`src/rtl/muldiv_pkg.sv`:
```
// Shared types and constants for the RV32M iterative multiply/divide unit.
package muldiv_pkg;

  localparam int XLEN = 32;

  typedef enum logic [2:0] {
    OP_MUL    = 3'b000,
    OP_MULH   = 3'b001,
    OP_MULHSU = 3'b010,
    OP_MULHU  = 3'b011,
    OP_DIV    = 3'b100,
    OP_DIVU   = 3'b101,
    OP_REM    = 3'b110,
    OP_REMU   = 3'b111
  } muldiv_op_e;

  typedef enum logic [1:0] {
    ST_IDLE = 2'd0,
    ST_CALC = 2'd1,
    ST_DONE = 2'd2
  } muldiv_state_e;

  localparam logic [XLEN-1:0] DIV0_QUOT = {XLEN{1'b1}};
  localparam logic [XLEN-1:0] OVF_QUOT  = {1'b1, {(XLEN-1){1'b0}}};
  localparam logic [XLEN-1:0] OVF_REM   = {XLEN{1'b0}};

endpackage

```
`src/rtl/muldiv_step.sv`:
```
// One combinational iteration: LSB-first shift-add multiply or MSB-first restoring divide.
module muldiv_step
  import muldiv_pkg::*;
#(
  parameter int WIDTH = XLEN
) (
  input  logic               i_div,
  input  logic [2*WIDTH-1:0] i_acc,
  input  logic [WIDTH-1:0]   i_opb,
  output logic [2*WIDTH-1:0] o_acc
);

  logic [WIDTH-1:0] w_hi;
  logic [WIDTH-1:0] w_lo;
  logic [WIDTH:0]   w_sum;
  logic [WIDTH:0]   w_shift;
  logic [WIDTH:0]   w_diff;
  logic             w_fits;

  assign w_hi = i_acc[2*WIDTH-1:WIDTH];
  assign w_lo = i_acc[WIDTH-1:0];

  // Multiply: hi accumulates the partial product, lo holds the remaining multiplier bits.
  assign w_sum = {1'b0, w_hi} + (w_lo[0] ? {1'b0, i_opb} : {(WIDTH+1){1'b0}});

  // Divide: hi is the partial remainder, lo shifts dividend bits out and quotient bits in.
  assign w_shift = {w_hi, w_lo[WIDTH-1]};
  assign w_diff  = w_shift - {1'b0, i_opb};
  assign w_fits  = ~w_diff[WIDTH];

  always_comb begin
    o_acc = {w_sum, w_lo[WIDTH-1:1]};
    if (i_div) begin
      o_acc = {(w_fits ? w_diff[WIDTH-1:0] : w_shift[WIDTH-1:0]), w_lo[WIDTH-2:0], w_fits};
    end
  end

endmodule

```
`src/rtl/muldiv_unit.sv`:
```
// RV32M multi-cycle multiply/divide unit for the execute stage; stalls F/D/E until done.
module muldiv_unit
  import muldiv_pkg::*;
#(
  parameter int WIDTH = XLEN
) (
  input  logic             clk,
  input  logic             rst_n,
  input  logic             E_muldiv_start,
  input  logic [2:0]       E_muldiv_op,
  input  logic [WIDTH-1:0] E_rs1,
  input  logic [WIDTH-1:0] E_rs2,
  input  logic             E_flush,
  output logic             E_muldiv_stall,
  output logic             E_muldiv_done,
  output logic [WIDTH-1:0] E_muldiv_result
);

  localparam int CW = $clog2(WIDTH);
  localparam logic [CW-1:0]    L_LAST     = CW'(WIDTH - 1);
  localparam logic [WIDTH-1:0] L_ALL_ONES = {WIDTH{1'b1}};
  localparam logic [WIDTH-1:0] L_INT_MIN  = {1'b1, {(WIDTH-1){1'b0}}};

  muldiv_state_e      r_state;
  logic [2:0]         r_op;
  logic [CW-1:0]      r_cnt;
  logic [2*WIDTH-1:0] r_acc;
  logic [WIDTH-1:0]   r_opb;
  logic [WIDTH-1:0]   r_result;
  logic               r_neg;
  logic               r_neg_rem;

  logic               w_a_signed;
  logic               w_b_signed;
  logic               w_sa;
  logic               w_sb;
  logic [WIDTH-1:0]   w_mag_a;
  logic [WIDTH-1:0]   w_mag_b;
  logic               w_is_div;
  logic               w_div0;
  logic               w_ovf;
  logic [WIDTH-1:0]   w_special;
  logic [2*WIDTH-1:0] w_acc_nxt;
  logic [2*WIDTH-1:0] w_prod;
  logic [WIDTH-1:0]   w_quot;
  logic [WIDTH-1:0]   w_rem;
  logic [WIDTH-1:0]   w_final;

  assign w_a_signed = E_muldiv_op inside {OP_MULH, OP_MULHSU, OP_DIV, OP_REM};
  assign w_b_signed = E_muldiv_op inside {OP_MULH, OP_DIV, OP_REM};
  assign w_sa       = w_a_signed & E_rs1[WIDTH-1];
  assign w_sb       = w_b_signed & E_rs2[WIDTH-1];
  assign w_mag_a    = w_sa ? -E_rs1 : E_rs1;
  assign w_mag_b    = w_sb ? -E_rs2 : E_rs2;

  assign w_is_div  = E_muldiv_op[2];
  assign w_div0    = w_is_div & (E_rs2 == '0);
  assign w_ovf     = (E_muldiv_op inside {OP_DIV, OP_REM}) &
                     (E_rs1 == L_INT_MIN) & (E_rs2 == L_ALL_ONES);
  // op[1] separates REM/REMU from DIV/DIVU within the divide group
  assign w_special = w_div0 ? (E_muldiv_op[1] ? E_rs1 : L_ALL_ONES)
                            : (E_muldiv_op[1] ? '0 : L_INT_MIN);

  muldiv_step #(.WIDTH(WIDTH)) u_step (
    .i_div (r_op[2]),
    .i_acc (r_acc),
    .i_opb (r_opb),
    .o_acc (w_acc_nxt)
  );

  assign w_prod = r_neg ? -w_acc_nxt : w_acc_nxt;
  assign w_quot = r_neg ? -w_acc_nxt[WIDTH-1:0] : w_acc_nxt[WIDTH-1:0];
  assign w_rem  = r_neg_rem ? -w_acc_nxt[2*WIDTH-1:WIDTH] : w_acc_nxt[2*WIDTH-1:WIDTH];

  always_comb begin
    w_final = w_prod[2*WIDTH-1:WIDTH];
    case (r_op)
      OP_MUL:           w_final = w_prod[WIDTH-1:0];
      OP_DIV, OP_DIVU:  w_final = w_quot;
      OP_REM, OP_REMU:  w_final = w_rem;
      default:          w_final = w_prod[2*WIDTH-1:WIDTH];
    endcase
  end

  always_ff @(posedge clk) begin
    if (!rst_n) begin
      r_state   <= ST_IDLE;
      r_op      <= '0;
      r_cnt     <= '0;
      r_acc     <= '0;
      r_opb     <= '0;
      r_result  <= '0;
      r_neg     <= 1'b0;
      r_neg_rem <= 1'b0;
    end else if (E_flush) begin
      r_state <= ST_IDLE;
      r_cnt   <= '0;
    end else begin
      case (r_state)
        ST_IDLE: begin
          if (E_muldiv_start) begin
            r_op      <= E_muldiv_op;
            r_neg     <= w_sa ^ w_sb;
            r_neg_rem <= w_sa;
            r_cnt     <= '0;
            if (w_div0 || w_ovf) begin
              r_result <= w_special;
              r_state  <= ST_DONE;
            end else begin
              // Divide shifts the dividend through lo; multiply shifts the multiplier.
              r_acc   <= {{WIDTH{1'b0}}, (w_is_div ? w_mag_a : w_mag_b)};
              r_opb   <= w_is_div ? w_mag_b : w_mag_a;
              r_state <= ST_CALC;
            end
          end
        end
        ST_CALC: begin
          r_acc <= w_acc_nxt;
          r_cnt <= r_cnt + CW'(1);
          if (r_cnt == L_LAST) begin
            r_result <= w_final;
            r_state  <= ST_DONE;
          end
        end
        ST_DONE: r_state <= ST_IDLE;
        default: r_state <= ST_IDLE;
      endcase
    end
  end

  assign E_muldiv_stall  = rst_n & (((r_state == ST_IDLE) & E_muldiv_start & ~E_flush) |
                                    (r_state == ST_CALC));
  assign E_muldiv_done   = (r_state == ST_DONE);
  assign E_muldiv_result = r_result;

endmodule

```
`config.mk`:
```
export PLATFORM = asap7
export DESIGN_NAME = muldiv_unit
export DESIGN_NICKNAME = d
export VERILOG_FILES = /design/src/rtl/muldiv_pkg.sv /design/src/rtl/muldiv_step.sv /design/src/rtl/muldiv_unit.sv
export SDC_FILE = /design/constraint.sdc
export NUM_CORES = 1
export LEC_CHECK = 0
export BUFFER_PORTS_ARGS = -buffer_cell BUFx4_ASAP7_75t_R
export CAP_MARGIN = 20
export CORE_MARGIN = 1.5
export CORE_UTILIZATION = 45
export CORNER = BC
export CTS_CLUSTER_SIZE = 24
export DETAILED_ROUTE_END_ITERATION = 6
export HOLD_SLACK_MARGIN = 5.0
export PLACE_DENSITY = 0.72
export SYNTH_ARGS = -nofsm -noshare
export SYNTH_HDL_FRONTEND = slang
export SYNTH_SLANG_ARGS = --single-unit
```
`constraint.sdc`:
```
# times in ps, capacitances in fF
create_clock -name clk -period 690 [get_ports clk]
set_input_delay 69 -clock clk [delete_from_list [all_inputs] [get_ports clk]]
set_output_delay 69 -clock clk [all_outputs]
set_load 1 [all_outputs]
```
==> metrics.yaml, run 1 <==
status: "finished, violations left"
failed_checks: "slew limit"
slew-limit-headroom: -0.408
grt_pass1_vias: 22000
overflow: 0
r2r-end: "E_muldiv_result[30]$_SDFFE_PN0P_"
clk_pin_slew_ps: 11
cp_slowest_cell: "DFFHQNx1"
fillers: 3376
critical-path-top-delay-family: "compound AO/OA/AOI/OAI gates"
cts_tree: "built"
fp.dieH_um: 28.9
reg2reg_from: "r_acc[43]$_SDFFE_PN0P_"
grt_max_degree: 123
fin_crit_ps: 599
required_ps: 743
worstPathArrival_ps: 652
setup_violations: 0
clockRootBuffer: "BUFx8"
cts.path.max_buffers: 2
dpl.hpwl_mm: 6.91
area_delta_synth_final_pct: 3.34
postCtsHoldBufs: 0
final_common_cell: "AO21x1"
die_x_um: 28.9
syn-num-nets: 2684
wire_per_inst_um: 3.21
clk_latency_ps: 64
htree_num_levels: 4
gp_congestion: 0.642
drive_gt1_frac: 0.431
io_pins: 105
netlist-cell-type-count: 58
dr.pass1.iters: 6
numCtsBuffers: 17
endpoint: "E_muldiv_result[30]$_SDFFE_PN0P_"
final_cell_mix: "AO21x1 (295), AND2x2 (215), XNOR2x2 (189)"
path_buf_inv: 1
fin_ws_ps: 91.0
path_max_fanout: 29
p_leak_nw: 227
synthFlopType: "DFFHQNx1"
start_util: 0.455
rrSetupSlack_ps: 91
maxSlewViolCount: 58
coreArea_um2: 663
ir_worst_vdd_v: 0.00253
syn_area_per_cell_um2: 0.116
startpoint_type: "register"
reg2regPathDepth: 14
finalCritPeriodShare: 0.868
ys_seq_elements: 140
crit_type: "register to register"
async_flop_share: 0
rsz0062_at_grt: "no"
antenna_cells: 0
hold_viol_final: 0
fmax_ghz: 1.67
synthCells: 2611
synthTopCellsByArea: "DFFHQNx1 (14%), XNOR2x2 (10%), AO21x1 (8.5%)"
viasPerCell: 9.31
hold_path_class: "primary input to register"
ant_nets: 0
tightest_slew_ps: 451
synth_seq_area_share: 0.135
crit_cells: 14
io_buffers: 104
cts_setup_buffers: 0
cts-resized-gates: 0
first_iter_violations: 745
skew_ps: 6.40
endpoint_kind: "register"
cp-startpoint: "r_acc[43]$_SDFFE_PN0P_"
grt_pass1_wl_mm: 13.0
nets: 2608
synthesis.area_um2: 302
ys.warnings.count: 1
yosys.area.top_type: "DFFHQNx1"
drc: 0
fin_tns_setup_ps: 0
p_per_area_nw_per_um2: 4700
num_rows: 95
synth_top_area_share: 0.135
pre_cts_ws_ps: 105
grtUsageTotal: 0.124
die-area_um2: 835
cp_slowest_stage_delay_ps: 69
path_cells: "INVx1 -> OA211x2 -> OA21x2 -> AO221x1 -> AOI21x1 -> OR3x2 -> AO21x1 -> AND4x1 -> AND4x1 -> AND4x2 -> AO31x2 -> XOR2x1 -> AO221x1 -> AO32x1"
clock_sinks: 140
cap_violations: 0
dr_total_vias: 25900
wirelength_mm: 8.95
-- layout make-up --
class / instances / area (um^2) / area share
Inverter: 147 / 6.58 / 0.0211
Sequential cell: 140 / 40.9 / 0.131
Clock buffer: 21 / 6.85 / 0.0220
Multi-Input combinational cell: 2114 / 236 / 0.758
Tap cell: 238 / 6.94 / 0.0222
Timing Repair Buffer: 115 / 12.0 / 0.0383
Clock inverter: 11 / 2.32 / 0.00743
-- per-layer routing --
layer  up-vias  part of all wire  wire length [um]  GRT usage
M1        9200                 -                 -          -
M2       14200              0.34              3040      0.285
M3        2324              0.49              4340      0.253
M4         191              0.15              1360     0.0428
M5           4             0.022               197     0.0222
M6           0                 0                 0          0
M7           -                 0                 0          0
-- power breakdown --
part           total (mW)  leakage (nW)  switching (mW)  internal [mW]
clock network       0.483          8.02           0.179          0.304
logic               0.618           196           0.307          0.310
registers           0.365          23.0          0.0385          0.327
total                1.47           227           0.525          0.941
-- cell families (layout without fill, tap and decap cells) --
kind of cell | after synthesis | in the layout | synth area share
AO/OA/AOI/OAI | 856 | 856 | 0.331
XOR/XNOR | 262 | 262 | 0.140
adder cells (fa/ha/maj) | 38 | 38 | 0.0170
buffers and inverters | 357 | 294 | 0.0818
flip-flops | 140 | 140 | 0.135
AND/OR/NAND/NOR | 958 | 958 | 0.295
-- cell usage after synthesis, drive strengths merged (7+ instances only) --
master  count
NAND3      10
NOR2      124
OA22        7
AND4       67
MAJ        36
AO31       26
AO22       19
OR4        23
NOR3       10
AND2      219
NAND2     185
AO32       45
AND5       23
XOR2       65
AOI22       8
AOI221     10
OAI22      21
AOI211     12
AOI21      29
BUF       210
AO21      297
OR3        90
XNOR2     197
INV       147
OA211     148
OAI21      44
AO211      10
DFFHQN    140
OR2        81
AND3      116
AO221      47
OR5        10
OA21      112
OA31       16
-- worst min-delay path by stage --
| stage | startpoint | end | slack, ps | cells after the start |
|---|---|---|---|---|
| after floorplan | E_muldiv_result[19]$_SDFFE_PN0P_ | E_muldiv_result[19]$_SDFFE_PN0P_ | 34 | 1 |
| after global routing | E_muldiv_op[1] | r_op[1]$_SDFFE_PN0P_ | 32 | 2 |
| final | E_rs1[19] | E_muldiv_result[19]$_SDFFE_PN0P_ | 33 | 3 |
| after detailed placement | E_muldiv_result[19]$_SDFFE_PN0P_ | E_muldiv_result[19]$_SDFFE_PN0P_ | 40 | 1 |
| after CTS | E_rs1[19] | E_muldiv_result[19]$_SDFFE_PN0P_ | 31 | 3 |
| after global placement | E_muldiv_result[19]$_SDFFE_PN0P_ | E_muldiv_result[19]$_SDFFE_PN0P_ | 40 | 1 |
-- state kept, by name, summed over array words and instances (netlist names) --
| signal | flops |
|---|---|
| r_neg_rem | 1 |
| r_neg | 1 |
| r_op | 3 |
| r_opb | 32 |
| r_cnt | 5 |
| r_state | 2 |
| r_acc | 64 |
| E_muldiv_result | 32 |
-- tightest hold or removal path, stage by stage --
cell and delay, ps:
BUFx4 18, OAI21x1 11, OAI22x1 7
-- stage by stage --
stage	hold WS (ps)	util	instance area [um^2]	total power, mW	instances
floorplan	34.3	-	302	0.899	2611
global placement	39.9	0.456	303	0.972	2753
detailed placement	40.0	0.456	303	0.977	2754
CTS	30.9	0.470	312	1.45	2786
global route	31.7	0.470	312	1.49	2786
finish	33.2	0.470	312	1.47	2786
(Power assumes the default switching activity.)
==> run 2: changes to the inputs <==
- GPL_TIMING_DRIVEN: default -> 0
==> run 2 against run 1 <==
The flow now finishes without violations. Worst setup slack worse by 73 ps. Die area unchanged. Clock-buffer cell count up 1. Clock skew up 0.75 ps. Via count up 5.1%. Utilization up 2.2 points. Routed wire length up 14%. Total power up 0.34%. Critical path depth up 9. Flip-flop and latch count unchanged. First-iteration DRC count up 12%. Register-to-register slack worse by 73 ps.
==> metrics.yaml, run 2 (synthesis results as in run 1) <==
antenna_cells: 0
wire_per_inst_um: 3.41
tightest_slew_ps: 102
cts.path.max_buffers: 2
finalCritPeriodShare: 0.974
cts-resized-gates: 0
gp_congestion: 0.687
power_switching_mw: 0.529
p_clk_frac: 0.308
dr.pass1.iters: 5
clockRootBuffer: "BUFx8"
required_ps: 741
fin_crit_ps: 672
io_pins: 105
dpl.hpwl_mm: 8.35
sequentialPowerShare: 0.231
overflow: 0
crit_type: "register to register"
cp-startpoint: "r_acc[0]$_SDFFE_PN0P_"
grtUsageTotal: 0.141
wirelength_mm: 10.2
hold_start: "E_rs1[19]"
slew-limit-headroom: 0.682
nets: 2804
grt_pass1_vias: 23400
status: "finished, final reports clean"
ir_worst_vdd_v: 0.00225
ant_nets: 0
power_mw: 1.47
regMostFlops: "r_acc"
rsz0062_at_grt: "no"
grt_max_degree: 20
sw_frac_of_total: 0.360
numCtsBuffers: 17
first_iter_violations: 838
p_leak_nw: 247
maxSlewViolCount: 0
grt_pass1_wl_mm: 14.3
holdWs_ps: 32.4
wl_m2_mm: 3.33
placed_area_um2: 319
clk_pin_slew_ps: 11
setup_violations: 0
fmax_ghz: 1.49
startpoint_type: "register"
path_max_fanout: 19
hold_path_class: "primary input to register"
design_area_um2: 327
die_x_um: 28.9
fillers: 3431
p_int_mw: 0.942
io_buffers: 102
p_comb_frac: 0.461
cts_setup_buffers: 0
wl_m4_mm: 1.59
clock_sinks: 140
htree_num_levels: 4
start_util: 0.455
final_cell_mix: "AO21x1 (295), AND2x2 (215), XNOR2x2 (189)"
die-area_um2: 835
p_per_area_nw_per_um2: 4500
largest_register_ffs: 64
reg2reg_from: "r_acc[0]$_SDFFE_PN0P_"
num_rows: 95
coreArea_um2: 663
final_common_cell: "AO21x1"
reg2regPathDepth: 23
clk_latency_ps: 64
endpoint_kind: "register"
postCtsHoldBufs: 0
cts_tree: "built"
fp.dieH_um: 28.9
viasPerCell: 9.14
drc: 0
cap_violations: 0
drive_gt1_frac: 0.470
dr_total_vias: 27200
m3WireLength_mm: 4.90
worstPathArrival_ps: 723
hold_viol_final: 0
area_delta_synth_final_pct: 8.24
hold_path_depth: 3
skew_ps: 7.16
-- run 2: cell count changes in the layout (fill, tap and decap cells not counted), sizes merged --
cell,change
BUF,+197
CKINVDC,-5
INV,+4
-- run 2: metal layers --
metal	up-vias	share of wire	global-route usage
M1	9590	-	-
M2	14700	0.33	0.310
M3	2649	0.48	0.289
M4	277	0.16	0.0518
M5	17	0.034	0.0329
M6	0	0.0011	0
M7	-	0	0
-- run 2: cell type report --
class,instances,area (um^2),share of cell area
multi-input combinational,2114,236,0.723
timing repair buffer,102,10.4,0.0319
tap,238,6.94,0.0212
sequential,140,40.8,0.125
inverter,147,6.56,0.0201
clock inverter,10,0.889,0.00272
buffer,209,18.1,0.0552
clock buffer,22,6.72,0.0206
-- run 2: worst paths after layout --
path,end,slack [ps]
setup / recovery,E_muldiv_result[30]$_SDFFE_PN0P_,18
hold / removal,E_muldiv_result[19]$_SDFFE_PN0P_,32
setup reg to reg,E_muldiv_result[30]$_SDFFE_PN0P_,18
hold reg to reg,E_muldiv_result[19]$_SDFFE_PN0P_,36
-- run 2: through the flow --
stage / setup slack [ps] / utilization / instances / TNS [ps]
after detailed placement: -0.0825 / 0.481 / 2951 / -0.140
after global routing: 9.14 / 0.493 / 2982 / 0
final: 18.1 / 0.493 / 2982 / 0
after CTS: 25.0 / 0.493 / 2982 / 0
after floorplan: 97.3 / - / 2611 / 0
after global placement: 3.80 / 0.481 / 2951 / 0
-- run 2: power by group through the flow --
stage | clock [mW] | combinational (mW) | sequential, mW
2_1_floorplan | 0 | 0.553 | 0.346
3_3_place_gp | 0 | 0.657 | 0.348
3_5_place_dp | 0 | 0.661 | 0.348
4_1_cts | 0.453 | 0.663 | 0.340
5_1_grt | 0.464 | 0.690 | 0.340
6_report | 0.454 | 0.678 | 0.340
-- run 2: critical path, stage by stage (launching register included) --
cell and delay (ps):
DFFHQNx1 34, BUFx3 19, BUFx3 26, BUFx2 33, BUFx3 29, BUFx3 27
BUFx2 41, OR2x2 31, FAx1 27, INVx1 20, OR3x1 27, AO31x2 21
OA211x2 33, OA31x2 21, OA21x2 22, XNOR2x2 20, NAND2x1 15, AND3x1 38
AND4x1 41, AND4x1 35, AO31x2 21, XOR2x1 16, AO221x1 25, AO32x1 21
==> run 3: changes to the inputs <==
- CORE_UTILIZATION: 45 -> 40
- PLACE_DENSITY: 0.72 -> 0.66
- RECOVER_POWER: default -> 50
==> run 3 against run 2 <==
Register-to-register slack lost 13 ps. Global-route usage fell by 1.1 points. Design area about the same. Die area rose by 11%. Fmax down 1.9%. Critical path type unchanged. Largest cell class unchanged.
==> metrics.yaml, run 3 (synthesis results as in run 1) <==
status: "finished, final reports clean"
clockRootBuffer: "BUFx8"
m3WireLength_mm: 5.05
endpoint_kind: "register"
postCtsHoldBufs: 0
dpl.hpwl_mm: 8.63
dr.pass1.iters: 4
required_ps: 745
grt_max_degree: 20
grtUsageTotal: 0.130
wirelength_mm: 10.5
cts_setup_buffers: 0
nets: 2804
cts_tree: "built"
wl_m4_mm: 1.50
htree_num_levels: 4
grt_pass1_vias: 23100
clk_latency_ps: 68
area_delta_synth_final_pct: 8.32
rsz0062_at_grt: "no"
design_area_um2: 327
die-area_um2: 929
die_x_um: 30.5
io_buffers: 102
fin_ws_ps: 5.22
drive_gt1_frac: 0.469
fin_tns_setup_ps: 0
path_max_fanout: 19
placedCellCount: 2966
wl_m2_mm: 3.60
holdWs_ps: 29.8
coreArea_um2: 748
drc: 0
startpoint_type: "register"
crit_type: "register to register"
stdcell_count: 2997
clk_pin_slew_ps: 10
overflow: 0
p_leak_nw: 246
finalCritPeriodShare: 0.992
final_core_util: 0.437
regMostFlops: "r_acc"
hold_viol_final: 0
cap_violations: 0
viasPerCell: 9.13
fin_crit_ps: 685
ir_worst_vdd_v: 0.00309
antenna_cells: 0
numCtsBuffers: 17
slew-limit-headroom: 0.686
fmax_ghz: 1.46
start_util: 0.404
hold_path_class: "primary input to register"
p_per_area_nw_per_um2: 4490
final_cell_mix: "AO21x1 (295), AND2x2 (215), XNOR2x2 (189)"
maxSlewViolCount: 0
io_pins: 105
ant_nets: 0
first_iter_violations: 652
num_rows: 101
fillers: 3754
gp_congestion: 0.671
wire_per_inst_um: 3.50
skew_ps: 9.98
worstPathArrival_ps: 740
final_common_cell: "AO21x1"
pre_cts_ws_ps: -4.47
placed_area_um2: 320
grt_pass1_wl_mm: 14.6
clock_sinks: 140
setup_violations: 0
cts-resized-gates: 0
largest_register_ffs: 64
power_mw: 1.47
dr_total_vias: 27400
cts.path.max_buffers: 2
tightest_slew_ps: 100
fp.dieH_um: 30.5
[run 3: changes by cell type in the layout (fill, tap and decap cells not counted), sizes merged]
| cell | before | now |
|---|---|---|
| BUF | 333 | 338 |
| INV | 157 | 152 |
[run 3: per-layer routing]
metal / vias up / GRT usage / part of all wire
M3: 2488 / 0.265 / 0.48
M5: 16 / 0.0282 / 0.031
M1: 9590 / - / -
M2: 15000 / 0.288 / 0.34
M7: - / 0.00120 / 0.00086
M4: 272 / 0.0493 / 0.14
M6: 2 / 0 / 0.0013
[run 3: power by group]
part	internal, mW	total [mW]	leakage, nW	switching (mW)
Sequential	0.327	0.340	22.9	0.0133
Clock	0.294	0.449	7.32	0.156
Combinational	0.324	0.679	216	0.355
Total	0.945	1.47	246	0.524
[run 3: final cells by class]
| type | count | area (um^2) | area share |
|---|---|---|---|
| sequential | 140 | 40.8 | 0.125 |
| tap | 253 | 7.38 | 0.0226 |
| clock buffer | 27 | 7.06 | 0.0216 |
| multi-input combinational | 2114 | 236 | 0.723 |
| clock inverter | 5 | 0.481 | 0.00147 |
| inverter | 147 | 6.56 | 0.0201 |
| timing repair buffer | 102 | 10.4 | 0.0318 |
| buffer | 209 | 18.0 | 0.0550 |
[run 3: worst paths after layout]
| kind | slack [ps] | start | depth (start not counted) | to |
|---|---|---|---|---|
| worst max-delay path | 5 | r_acc[0]$_SDFFE_PN0P_ | 23 | E_muldiv_result[30]$_SDFFE_PN0P_ |
| worst min-delay path | 30 | E_rs1[19] | 3 | E_muldiv_result[19]$_SDFFE_PN0P_ |
| worst max register to register | 5 | r_acc[0]$_SDFFE_PN0P_ | 23 | E_muldiv_result[30]$_SDFFE_PN0P_ |
| worst min register to register | 36 | E_muldiv_result[19]$_SDFFE_PN0P_ | 1 | E_muldiv_result[19]$_SDFFE_PN0P_ |
[run 3: critical path, cell delays in order (launching register included)]
cell and delay, ps:
DFFHQNx1 34, BUFx3 20, BUFx3 25, BUFx2 34, BUFx3 29, BUFx3 29, BUFx2 43, OR2x2 32
FAx1 28, INVx1 20, OR3x1 27, AO31x2 21, OA211x2 34, OA31x2 20, OA21x2 22, XNOR2x2 20
NAND2x1 15, AND3x1 39, AND4x1 42, AND4x1 35, AO31x2 20, XOR2x1 15, AO221x1 27, AO32x1 22
